$ cat config.mk
export PLATFORM = ihp-sg13g2
export DESIGN_NAME = link_stack
export DESIGN_NICKNAME = d
export VERILOG_FILES = /design/src/rtl/cpu9_pkg.sv /design/src/rtl/link_stack_mem.sv /design/src/rtl/link_stack.sv
export SDC_FILE = /design/constraint.sdc
export NUM_CORES = 1
export LEC_CHECK = 0
export BUFFER_PORTS_ARGS = -buffer_cell sg13g2_buf_2
export CORE_AREA = 24 24 173 176
export CTS_CLUSTER_DIAMETER = 200
export CTS_CLUSTER_SIZE = 5
export DETAILED_ROUTE_END_ITERATION = 12
export DIE_AREA = 0 0 197 200
export HOLD_SLACK_MARGIN = 0.12
export PLACE_DENSITY = 0.52
export SETUP_SLACK_MARGIN = 0.2
export SLEW_MARGIN = 25
export SYNTH_ARGS = -nofsm -noshare
export SYNTH_HDL_FRONTEND = slang
export SYNTH_SLANG_ARGS = --single-unit
$ cat constraint.sdc
create_clock -name clk -period 1.1 [get_ports clk]
set_clock_uncertainty 0.05 [all_clocks]
set_input_delay 0.165 -clock clk [delete_from_list [all_inputs] [get_ports clk]]
set_output_delay 0.165 -clock clk [all_outputs]
set_load 0.03 [all_outputs]
$ cat src/rtl/cpu9_pkg.sv
// Shared CPU-wide address types: instruction address and page-offset widths.
package cpu9_pkg;

  localparam int unsigned ADDR_W = 10;
  localparam int unsigned PAGE_W = 8;

  typedef logic [ADDR_W-1:0] addr_t;
  typedef logic [PAGE_W-1:0] page_off_t;

endpackage

$ cat src/rtl/link_stack_mem.sv
// Return-address register file: one synchronous write port, one asynchronous read port.
module link_stack_mem #(
  parameter int unsigned DEPTH = 8,
  parameter int unsigned AW    = 10
) (
  input  logic                     clk,
  input  logic                     we,
  input  logic [$clog2(DEPTH)-1:0] waddr,
  input  logic [AW-1:0]            wdata,
  input  logic [$clog2(DEPTH)-1:0] raddr,
  output logic [AW-1:0]            rdata
);

  logic [AW-1:0] mem [DEPTH];

  // Contents need no reset; validity is tracked by the owner's depth count.
  always_ff @(posedge clk) begin
    if (we) begin
      mem[waddr] <= wdata;
    end
  end

  assign rdata = mem[raddr];

endmodule

$ cat src/rtl/link_stack.sv
// Hardware return-address stack feeding the PC's rl input.
// Optional macro LINK_STACK_WRAP_EN: circular storage, push while full overwrites the oldest entry.
module link_stack
  import cpu9_pkg::*;
#(
  parameter int unsigned DEPTH = 8,
  parameter int unsigned AW    = ADDR_W,
  parameter int unsigned PW    = PAGE_W
) (
  input  logic                       clk,
  input  logic                       rst_n,
  input  logic                       start,
  input  logic                       push,
  input  logic                       pop,
  input  logic [AW-1:0]              rp,
  output logic [AW-1:0]              rl,
  output logic                       empty,
  output logic                       full,
  output logic [$clog2(DEPTH+1)-1:0] depth,
  output logic                       overflow,
  output logic                       underflow
);

  localparam int unsigned PTRW = $clog2(DEPTH);
  localparam int unsigned DW   = $clog2(DEPTH + 1);
  localparam logic [DW-1:0]   DepthOne = DW'(1);
  localparam logic [DW-1:0]   DepthMax = DW'(DEPTH);
  localparam logic [PTRW-1:0] PtrOne   = PTRW'(1);

  logic [DW-1:0]   depth_q, depth_d;
  logic            ovf_q, ovf_d;
  logic            unf_q, unf_d;
  logic [PTRW-1:0] base;
  logic [PTRW-1:0] waddr, raddr;
  logic            we;
  logic [AW-1:0]   ret;
  logic [AW-1:0]   rdata;

`ifdef LINK_STACK_WRAP_EN
  logic [PTRW-1:0] base_q, base_d;
  assign base = base_q;
`else
  assign base = '0;
`endif

  // Page bits are kept; only the in-page offset increments and wraps.
  assign ret = {rp[AW-1:PW], rp[PW-1:0] + 1'b1};

  assign empty = (depth_q == '0);
  assign full  = (depth_q == DepthMax);

  // When full the low depth bits are zero, so the write slot is the oldest entry.
  assign waddr = base + depth_q[PTRW-1:0];
  assign raddr = waddr - PtrOne;

  always_comb begin
    depth_d = depth_q;
    ovf_d   = ovf_q;
    unf_d   = unf_q;
    we      = 1'b0;
`ifdef LINK_STACK_WRAP_EN
    base_d  = base_q;
`endif
    if (push) begin
      if (!full) begin
        we      = 1'b1;
        depth_d = depth_q + DepthOne;
      end else begin
        ovf_d = 1'b1;
`ifdef LINK_STACK_WRAP_EN
        we     = 1'b1;
        base_d = base_q + PtrOne;
`endif
      end
    end else if (pop) begin
      if (!empty) begin
        depth_d = depth_q - DepthOne;
      end else begin
        unf_d = 1'b1;
      end
    end
  end

  always_ff @(posedge clk) begin
    if (!rst_n || start) begin
      depth_q <= '0;
      ovf_q   <= 1'b0;
      unf_q   <= 1'b0;
`ifdef LINK_STACK_WRAP_EN
      base_q  <= '0;
`endif
    end else begin
      depth_q <= depth_d;
      ovf_q   <= ovf_d;
      unf_q   <= unf_d;
`ifdef LINK_STACK_WRAP_EN
      base_q  <= base_d;
`endif
    end
  end

  link_stack_mem #(
    .DEPTH(DEPTH),
    .AW   (AW)
  ) u_mem (
    .clk  (clk),
    .we   (we),
    .waddr(waddr),
    .wdata(ret),
    .raddr(raddr),
    .rdata(rdata)
  );

  assign rl        = empty ? '0 : rdata;
  assign depth     = depth_q;
  assign overflow  = ovf_q;
  assign underflow = unf_q;

endmodule
Word level (Yosys, flattened, before mapping)
Memory sizes are Yosys's and may differ from the RTL's.
Index checks and enable logic that the tools add are counted.
{"block": "word_totals", "register_bits": 6, "ramBits": 80, "input_bits": 15, "n_memories": 1}
{"name": "u_mem.mem", "words": 8, "word_bits": 10, "rd": 1, "rd_ports_with_merged_regs": 0, "write_ports": 1, "line_no": "link_stack_mem.sv:14", "text": "logic [AW-1:0] mem [DEPTH];"}
{"block": "op_classes", "n_addsub": 4, "eq_ne": 3, "mux": 9, "bitwise_logic": 1, "n_reduce_logical": 7}
{"op": "$mux 4", "count": 4}
{"op": "$mux 10", "count": 1}
{"op": "$add 8x1->8 const B", "count": 1}
{"op": "$reduce_and 3->1", "count": 2}
{"op": "$add 4x1->4 const B", "count": 1}
{"op": "$eq 4x4->1 const B", "count": 1}
{"op": "$logic_not 4->1", "count": 1}
{"op": "$mux 1", "count": 4}
{"op": "$ne 2x2->1 const B", "count": 2}
{"op": "$sub 4x1->4 const B", "count": 1}
{"op": "$sub 3x1->3 const B", "count": 1}
{"op": "$reduce_and 2->1", "count": 1}
{"op": "$reduce_bool 2->1", "count": 1}
{"op": "$logic_not 1->1", "count": 1}
{"op": "$logic_or 1x1->1", "count": 1}
{"op": "$not 1->1", "count": 1}

Depth between registers and ports, before layout
Gate-level depths: netlist of the first run.
{"block": "logic_depth", "ltp_word": 5, "depth_mapped": 8, "ltp_nobuf": 4}

Hierarchy
Synthesis of the first run repeated with hierarchy kept, for this count alone.
{"block": "hier_totals", "cells_unflattened": 298, "area_unflattened_um2": 7763.8}
{"mod": "link_stack_mem", "instances": 1, "cells_each": 219, "area_each_um2": 6713.3, "seq_area_each_um2": 3919.1}
{"mod": "link_stack", "instances": 1, "cells_each": 79, "area_each_um2": 1050.5, "seq_area_each_um2": 293.9}

Worst setup path before layout of the first run
Ideal clock, no wire load.
{"block": "synth_timing", "kind": "register -> output", "start": "register depth_q[0], in the netlist depth[0]", "end": "output rl[2]", "arrival_ns": 1.296, "required_ns": 0.885, "slack_ns": -0.411, "path_stages_with_launch": 6, "n_path_buf": 3, "cell_sequence": "dfrbpq_1 > buf_2 > buf_2 > buf_1 > a221oi_1 > a221oi_1"}
{"block": "synth_via", "elab_chain_cells": 3, "elab_cells_between_ends": 4, "classes_between": "1 x add/sub; 1 x mux; 1 x reduce/logical; 1 x memory"}
{"element": "start: declaration", "line_no": "link_stack.sv:30", "text": "logic [DW-1:0] depth_q, depth_d;"}
{"element": "start signal: assignment", "line_no": "link_stack.sv:93", "text": "depth_q <= depth_d;"}
{"element": "$sub 3x1->3", "line_no": "link_stack.sv:54", "text": "assign raddr = waddr - PtrOne;"}
{"element": "$mem_v2 8x10"}
{"element": "$mux 10 (*)", "line_no": "link_stack.sv:114", "text": "assign rl = empty ? '0 : rdata;"}
{"element": "end: declaration", "line_no": "link_stack.sv:16", "text": "output logic [AW-1:0] rl,"}
Every way passes the cells marked *; elsewhere a longest branch is shown, timed or not.

Worst setup path in the final report of the first run
{"block": "layout_timing", "start": "register depth_q[0], in the netlist depth[0]", "end": "output rl[3]"}
The elaborated chain is that of the path after synthesis.

==> results of run 1 <==
[worst max path at each step]
stage | startpoint | to | slack (ps)
6_report | depth[0] | rl[3] | -400
5_1_grt | depth[0] | rl[3] | -480
4_1_cts | depth[2] | rl[3] | -400
3_3_place_gp | depth[1] | u_mem.mem[6][0] | -130
3_5_place_dp | depth[1] | u_mem.mem[6][7] | -150
2_1_floorplan | depth[1] | u_mem.mem[0][7] | -300
[kinds of logic after synthesis]
| group | synth area share (%) |
|---|---|
| muxes | 10.4 |
| buffers and inverters | 4.03 |
| and+or+nand+nor | 16.0 |
| DFF | 55.4 |
| xor gates and xnor gates | 2.10 |
| AOI/OAI and AO/OA | 12.0 |
| other | 0.0954 |
[worst min-delay path: stages]
cell and delay, ps:
buf_2 60, buf_1 150, o21ai_1 90
[cell type report]
type | count | area (um2)
inverters | 3 | 21.8
clock inverters | 10 | 54.4
fillers | 1231 | 10600
tie cells | 86 | 624
multi-input cells | 288 | 3270
repair buffers | 161 | 2370
flip-flops and latches | 86 | 4220
clock buffers | 22 | 786
[cells in the mapped netlist, drive strengths merged]
cell type,count
tiehi,1
nand2b,10
nand4,4
nor2,53
inv,3
or2,4
nand2,35
dfrbpq,86
a221oi,10
o21ai,26
or3,2
buf,28
nor3,7
mux2,37
a22oi,9
nor4,1
xnor2,6
and2,8
a21oi,48
and4,1
nor2b,6
and3,5
nand3,8
xor2,5
mux4,3
[power by group through the flow]
stage / Sequential [mW] / Clock, mW / Combinational, mW
2_1_floorplan: 5.36 / 0 / 0.776
3_3_place_gp: 5.42 / 0 / 1.07
3_5_place_dp: 5.43 / 0 / 1.10
4_1_cts: 5.40 / 3.35 / 1.28
5_1_grt: 5.47 / 3.48 / 1.52
6_report: 5.42 / 3.29 / 1.37
[state kept, by name, summed over array words and instances, names as in the netlist]
| name | flops |
|---|---|
| u_mem.mem | 80 |
| overflow | 1 |
| depth | 4 |
| underflow | 1 |
[metal layers]
layer,share of wire (%),global-route usage (%)
Metal2,54,13.3
Metal3,45,9.24
Metal4,1.2,0.0456
Metal5,0,0
[repair_timing]
action                                  CTS  global route
pin swaps                                20            16
endpoints found under the setup margin  102           102
setup buffers                            26            12
endpoints found under the hold margin    22             0
gates resized for setup                  77            53
hold buffers                              6             0
gates cloned                              0             0
==> results.py, run 1 <==
metrics = {
    "timing": {
        "fmax_ghz": 0.667,
        "setup_slack_ps": -398,
        "setup-tns-final_ps": -9870,
        "drv_fanout": 1,
        "relSlewSlack_pct": 85.3,
        "worst_pin_slew_ps": 368,
        "final_max_slew_viol_count": 0,
        "worst_hold_slack_ps": 156,
        "finalHoldViolCount": 0,
        "fin_crit_sh_pct": 136,
        "setup_viol": 57,
        "fin_crit_ps": 1500,
        "rsz0062_at_grt": "true",
    },
    "synthesis": {
        "ys_top_cells_by_area": "dfrbpq_1 (55%), mux2_1 (8.3%), a21oi_1 (5.7%)",
        "ys_ff_latch": 86,
        "yosys_warnings": 1,
        "ys_types": 33,
        "syn_area_um2": 7610,
        "synth.avg_cell_area_um2": 18.7,
        "synth_top_area_cell": "dfrbpq_1",
        "yosysTopAreaCellShare_pct": 55.4,
        "yosysSeqAreaShare_pct": 55.4,
        "synthCells": 406,
    },
    "worst_hold_path": {
        "min_delay_worst_endpoint": "u_mem.mem[7][0]",
        "hold_class": "input pin to flip-flop",
        "hp-start": "rp[0]",
        "whs_path_depth": 3,
    },
    "global_routing": {
        "first_global_vias": 3755,
        "grt_pass1_wl_um": 24500,
        "overflow": 0,
        "antenna_found_initial": 0,
        "track_usage_pct": 5.54,
        "grt_max_degree": 17,
    },
    "floorplan": {
        "die_y_um": 200,
        "start_util_pct": 34.7,
        "dieWidth_um": 197,
        "taps": 0,
        "dieArea_um2": 39400,
        "core.rowCount": 39,
        "ios": 33,
        "core_um2": 21900,
    },
    "clocking": {
        "insertion_delay_ps": 290,
        "cts_tree": "done",
        "cts.sinks": 86,
        "h-tree-depth": 4,
        "root_buffer": "buf_8",
        "cts_buffer_depth": 2,
        "path_clk_slew_ps": 30,
        "cts_made_buffers": 17,
    },
    "setup_path": {
        "r2r-start": "depth[1]",
        "worstRegToRegCells": 12,
        "crit_chain": "or3_1 > and2_2 > buf_2 > a221oi_1 > buf_2",
        "cp.required_ps": 880,
        "r2r-end": "u_mem.mem[0][8]",
        "critical_path.max_fanout": 7,
        "cp.arrival_ps": 1280,
        "worst-path-buf-inv": 2,
        "cpLargestDelayFamily": "simple AND/OR/NAND/NOR gates",
        "slowest_stage": "dfrbpq_2",
        "cp.depth": 5,
        "crit_path_frequent_cell": "buf_2",
        "slowest_delay_ps": 230,
        "reg2reg_slack_ps": -350,
        "critPathKind": "flip-flop to primary output",
        "cp-start-kind": "flip-flop",
        "endpoint_kind": "primary output",
    },
    "layout": {
        "finalNonFillerCells": 656,
        "syn2layout_area_growth_pct": 49.2,
        "final_common_cell": "tiehi",
        "fin_util_pct": 51.7,
        "final_nets": 658,
        "final_cell_mix": "tiehi (86), dfrbpq_1 (82), buf_1 (53)",
        "fin_area_um2": 11300,
        "drive_gt1_share_pct": 27.7,
        "num_antenna_cells": 0,
    },
    "power": {
        "power_mw": 10.1,
        "p_clk_share_pct": 32.7,
        "p_comb_share_pct": 13.6,
        "power_report.internal_total_mw": 8.20,
        "irDropWorstVdd_v": 0.0152,
        "p_leak_nw": 758,
        "powerDensity_nw_per_um2": 888,
        "p_sw_mw": 1.88,
        "p_seq_share_pct": 53.7,
        "p_sw_share_pct": 18.6,
    },
    "place": {
        "place.gp.congestion": 0.495,
        "hpwl_um": 11300,
        "placedCellCount": 580,
        "placed_area_um2": 9290,
        "pre_cts_ws_ps": -152,
        "port_buffers": 32,
    },
    "route": {
        "metal4_length_um": 185,
        "wl_metal2_um": 8400,
        "vias_per_cell": 5.37,
        "drc_errors": 0,
        "wl_um": 15600,
        "first_pass_iters": 4,
        "drtAntennaViolNets": 0,
        "vias": 3520,
        "wl_metal3_um": 7050,
        "wire_per_inst_um": 23.8,
        "drtIter0Drc": 127,
    },
    "status": {
        "outcome": "finished with violations",
        "violations": "max-fanout violations, negative setup slack",
    },
    "flow_run": {
        "maxCapViolCount": 0,
    },
}
Power figures use the tool's default switching activity.
==> run 2: changes to the inputs <==
==> constraint.sdc (replaced) <==
create_clock -name clk -period 1.1 [get_ports clk]
set_clock_uncertainty 0.05 [all_clocks]
set_input_delay 0.11 -clock clk [delete_from_list [all_inputs] [get_ports clk]]
set_output_delay 0.11 -clock clk [all_outputs]
set_load 0.03 [all_outputs]
==> run 2 against run 1 <==
Via count down 2.9%. Utilization down 0.18 points. The flow still finishes with violations (max-fanout violations, negative setup slack). Global-route usage about the same. Sequential share of layout area up 0.13 points. Critical path depth unchanged. Non-clock buffer count down 19. Largest cell class unchanged. Total power down 0.41%. Wire length up 0.83%. Sequential cell count unchanged. Clock power about the same. Register-to-register slack better by 180 ps. Combinational power about the same.
==> results.py, run 2 (synthesized netlist as in run 1, its figures left out) <==
metrics = {
    "place": {
        "port_buffers": 32,
        "hpwl_um": 11300,
        "placedCellCount": 568,
        "place.gp.congestion": 0.500,
    },
    "setup_path": {
        "slowest_stage": "dfrbpq_2",
        "worst-path-buf-inv": 2,
        "cp.arrival_ps": 1260,
        "cpLargestDelayFamily": "simple AND/OR/NAND/NOR gates",
        "crit_chain": "or3_1 > and2_2 > buf_2 > a221oi_1 > buf_2",
        "crit_path_frequent_cell": "buf_2",
        "endpoint_kind": "primary output",
        "critical_path.max_fanout": 8,
        "cp.depth": 5,
        "slowest_delay_ps": 240,
        "reg2reg_slack_ps": -170,
        "critPathKind": "flip-flop to primary output",
        "r2r-start": "depth[2]",
        "cp-start-kind": "flip-flop",
        "worstRegToRegCells": 9,
        "r2r-end": "u_mem.mem[0][9]",
        "cp.required_ps": 940,
    },
    "route": {
        "wl_metal2_um": 8450,
        "wl_um": 15800,
        "metal4_length_um": 137,
        "vias": 3418,
        "wire_per_inst_um": 24.7,
        "drtAntennaViolNets": 0,
        "drc_errors": 0,
        "vias_per_cell": 5.37,
        "first_pass_iters": 4,
        "drtIter0Drc": 137,
        "wl_metal3_um": 7170,
    },
    "status": {
        "outcome": "finished with violations",
        "violations": "max-fanout violations, negative setup slack",
    },
    "layout": {
        "final_nets": 639,
        "final_common_cell": "tiehi",
        "final_cell_mix": "tiehi (86), dfrbpq_1 (82), buf_2 (50)",
        "num_antenna_cells": 0,
        "finalNonFillerCells": 637,
        "regMostFlops": "u_mem.mem",
        "largest_reg_flops": 80,
        "syn2layout_area_growth_pct": 48.6,
        "fin_util_pct": 51.5,
        "drive_gt1_share_pct": 28.3,
    },
    "timing": {
        "final_max_slew_viol_count": 0,
        "fin_crit_ps": 1420,
        "fmax_ghz": 0.706,
        "setup_viol": 40,
        "fin_crit_sh_pct": 129,
        "relSlewSlack_pct": 85.0,
        "finalHoldViolCount": 0,
        "setup_slack_ps": -316,
        "setup-tns-final_ps": -5970,
        "drv_fanout": 1,
        "rsz0062_at_grt": "true",
        "worst_pin_slew_ps": 376,
    },
    "floorplan": {
        "taps": 0,
        "start_util_pct": 34.7,
        "die_y_um": 200,
        "core_um2": 21900,
        "core.rowCount": 39,
        "dieArea_um2": 39400,
        "dieWidth_um": 197,
        "ios": 33,
    },
    "clocking": {
        "path_clk_slew_ps": 30,
        "cts_buffer_depth": 2,
        "cts.sinks": 86,
        "h-tree-depth": 4,
        "insertion_delay_ps": 300,
        "cts_tree": "done",
        "root_buffer": "buf_8",
        "cts_made_buffers": 17,
    },
    "power": {
        "p_leak_nw": 766,
        "irDropWorstVdd_v": 0.00675,
        "power_mw": 10.0,
        "powerDensity_nw_per_um2": 888,
    },
    "global_routing": {
        "antenna_found_initial": 0,
        "grt_max_degree": 17,
        "overflow": 0,
        "grt_pass1_wl_um": 24400,
        "track_usage_pct": 5.50,
        "first_global_vias": 3690,
    },
    "worst_hold_path": {
        "min_delay_worst_endpoint": "u_mem.mem[6][5]",
        "whs_path_depth": 4,
        "hold_class": "input pin to flip-flop",
        "hp-start": "rp[5]",
    },
    "flow_run": {
        "maxCapViolCount": 0,
    },
}
-- run 2: worst max path at each step --
stage | from | end | slack, ps
floorplan | depth[1] | u_mem.mem[0][7] | -280
global placement | rp[3] | u_mem.mem[4][6] | -80
detailed placement | rp[3] | u_mem.mem[3][6] | -160
CTS | depth[1] | rl[6] | -350
global route | depth[1] | rl[6] | -420
finish | depth[0] | rl[3] | -320
-- run 2: final cells by class --
cell class	count	area, um2
clock buffers	22	786
clock inverters	10	54.4
fillers	1217	10600
inverters	3	29.0
multi-input cells	288	3250
flip-flops and latches	86	4220
tie cells	86	624
repair buffers	142	2340
-- run 2: tightest hold or removal path, cell delays in order --
cell     delay (ps)
buf_2            70
xor2_1           90
buf_8            90
a21oi_1          60
-- run 2: repair_timing --
item | in CTS | in global routing
hold buffers | 8 | 0
pin swaps | 10 | 16
endpoints found under the setup margin | 102 | 102
setup buffers | 18 | 11
endpoints found under the hold margin | 30 | 0
resized for setup | 97 | 41
-- run 2: metal layers --
layer	share of wire, %	vias up	track usage (%)
Metal1	-	1857	-
Metal2	54	1526	13.3
Metal3	46	35	9.16
Metal4	0.87	0	0
Metal5	0	-	0
-- run 2: stage by stage --
step | hold WS [ps] | cell area, um2 | setup slack [ps]
2_1_floorplan | 141 | 8430 | -278
3_3_place_gp | 221 | 9100 | -78.9
3_5_place_dp | 229 | 9100 | -158
4_1_cts | 125 | 10900 | -346
5_1_grt | 124 | 11300 | -417
6_report | 137 | 11300 | -316
-- run 2: report_power, final --
| part | switching, mW | total [mW] | internal [mW] |
|---|---|---|---|
| Combinational | 0.573 | 1.34 | 0.766 |
| Sequential | 0.253 | 5.42 | 5.17 |
| Clock | 1.02 | 3.27 | 2.25 |
==> run 3: changes to the inputs <==
--- a/config.mk
+++ b/config.mk
@@ -6,13 +6,13 @@
 export NUM_CORES = 1
 export LEC_CHECK = 0
 export BUFFER_PORTS_ARGS = -buffer_cell sg13g2_buf_2
-export CORE_AREA = 24 24 173 176
+export CORE_AREA = 24 24 149 152
 export CTS_CLUSTER_DIAMETER = 200
 export CTS_CLUSTER_SIZE = 5
 export DETAILED_ROUTE_END_ITERATION = 12
-export DIE_AREA = 0 0 197 200
+export DIE_AREA = 0 0 173 176
 export HOLD_SLACK_MARGIN = 0.12
-export PLACE_DENSITY = 0.52
+export PLACE_DENSITY = 0.7
 export SETUP_SLACK_MARGIN = 0.2
 export SLEW_MARGIN = 25
 export SYNTH_ARGS = -nofsm -noshare
==> run 3 against run 2 <==
Via count grew 11%. Sequential power is essentially flat. Register-to-register slack lost 220 ps. Worst setup slack lost 82 ps. Utilization grew 23 points. The run still ends with max-fanout violations, negative setup slack unresolved. Wire length grew 11%. Critical endpoint is now rl[4]. Non-clock buffer count grew 30. Highest routed layer is now Metal5. Worst hold slack gained 16 ps. Maximum frequency shrank 5.5%. Critical path type unchanged. Combinational power grew 13%.
==> results.py, run 3 (synthesized netlist as in run 1, its figures left out) <==
metrics = {
    "route": {
        "wire_per_inst_um": 26.2,
        "drtIter0Drc": 243,
        "vias_per_cell": 5.67,
        "first_pass_iters": 4,
        "drc_errors": 0,
        "drtAntennaViolNets": 0,
        "vias": 3785,
        "wl_um": 17500,
    },
    "layout": {
        "num_antenna_cells": 0,
        "final-seq-area_um2": 4220,
        "regMostFlops": "u_mem.mem",
        "final_cell_mix": "tiehi (86), dfrbpq_1 (82), buf_8 (71)",
        "syn2layout_area_growth_pct": 51.7,
        "fillers": 608,
        "final_nets": 669,
        "fin_area_um2": 11500,
        "finalNonFillerCells": 667,
        "multiInputGateArea_um2": 3370,
        "largest_reg_flops": 80,
        "final_common_cell": "tiehi",
        "drive_gt1_share_pct": 32.4,
    },
    "place": {
        "hpwl_um": 10600,
        "placed_area_um2": 9070,
        "place.gp.congestion": 0.505,
        "port_buffers": 32,
        "placedCellCount": 572,
        "pre_cts_ws_ps": -82.1,
    },
    "floorplan": {
        "taps": 0,
        "dieArea_um2": 30400,
        "dieWidth_um": 173,
        "ios": 33,
        "die_y_um": 176,
        "core_um2": 15600,
        "core.rowCount": 33,
        "start_util_pct": 48.9,
    },
    "global_routing": {
        "track_usage_pct": 7.41,
        "grt_pass1_wl_um": 25800,
        "first_global_vias": 3816,
        "overflow": 0,
        "antenna_found_initial": 0,
        "grt_max_degree": 17,
    },
    "clocking": {
        "h-tree-depth": 4,
        "cts.sinks": 86,
        "cts_made_buffers": 17,
        "cts_buffer_depth": 2,
        "root_buffer": "buf_4",
        "path_clk_slew_ps": 40,
        "insertion_delay_ps": 340,
        "cts_tree": "done",
    },
    "timing": {
        "rsz0062_at_grt": "true",
        "relSlewSlack_pct": 81.8,
        "finalHoldViolCount": 0,
        "setup_viol": 66,
        "fin_crit_ps": 1500,
        "fmax_ghz": 0.668,
        "worst_hold_slack_ps": 152,
        "worst_pin_slew_ps": 457,
        "setup_slack_ps": -397,
        "fin_crit_sh_pct": 136,
        "drv_fanout": 1,
        "final_max_slew_viol_count": 0,
    },
    "status": {
        "violations": "max-fanout violations, negative setup slack",
        "outcome": "finished with violations",
    },
    "power": {
        "p_leak_nw": 376,
        "irDropWorstVdd_v": 0.0126,
        "powerDensity_nw_per_um2": 780,
    },
    "setup_path": {
        "cp.arrival_ps": 1340,
        "r2r-start": "depth[0]",
        "r2r-end": "u_mem.mem[7][6]",
        "cp-start-kind": "flip-flop",
        "worstRegToRegCells": 11,
        "cp.required_ps": 940,
        "crit_start": "depth[1]",
        "critPathKind": "flip-flop to primary output",
        "reg2reg_slack_ps": -390,
        "endpoint_kind": "primary output",
        "critical_path.max_fanout": 7,
    },
    "worst_hold_path": {
        "whs_path_depth": 5,
        "hp-start": "rp[3]",
        "min_delay_worst_endpoint": "u_mem.mem[1][3]",
        "hold_class": "input pin to flip-flop",
    },
    "flow_run": {
        "maxCapViolCount": 0,
    },
}
[run 3: cell types whose count changed in the layout (fill, tap and decap cells not counted), sizes merged]
cell / before / now
buf: 156 / 182
dlygate4sd3: 8 / 12
[run 3: layout make-up]
type	instances	share of cell area (%)
sequential	86	36.6
multi-input combinational	288	29.2
timing repair buffer	172	24.3
tie	86	5.41
clock buffer	22	3.71
clock inverter	10	0.472
inverter	3	0.252
[run 3: worst max-delay path: stages (launching register included)]
cell	delay [ps]
dfrbpq_2	260
nor2b_2	190
buf_8	110
buf_8	70
nand2b_1	60
o21ai_1	60
a221oi_1	110
buf_2	140
[run 3: how the worst max path moves through the flow]
| stage | to | depth (start not counted) |
|---|---|---|
| 2_1_floorplan | u_mem.mem[0][7] | 5 |
| 3_3_place_gp | u_mem.mem[6][4] | 6 |
| 3_5_place_dp | u_mem.mem[5][7] | 5 |
| 4_1_cts | rl[8] | 6 |
| 5_1_grt | rl[4] | 7 |
| 6_report | rl[4] | 7 |
[run 3: routing by layer]
metal   routed length (um)  GRT usage [%]  vias to the layer above
Metal5                  37              0                        -
Metal4                 692         0.0877                        5
Metal1                   -              -                     1913
Metal2                9620           18.9                     1761
Metal3                7120           11.5                      106
[run 3: repair_timing]
item | 4_1_cts | 5_1_grt
gates resized for setup | 121 | 76
hold endpoints to repair | 37 | 2
hold buffers | 11 | 1
pin swaps | 17 | 17
setup buffers | 35 | 16
endpoints found under the setup margin | 102 | 102
[run 3: power breakdown]
group          switching, mW  internal [mW]
sequential             0.291           5.16
clock                  0.855           1.18
combinational          0.653          0.868
[run 3: per-stage QoR]
step | utilization (%) | setup TNS [ps] | power, mW
after floorplan | - | -3630 | 6.15
after global placement | 58.3 | -1180 | 6.44
after detailed placement | 58.3 | -2460 | 6.48
after CTS | 70.1 | -10200 | 8.77
after global routing | 74.1 | -19830 | 9.35
final | 74.1 | -13650 | 9.00
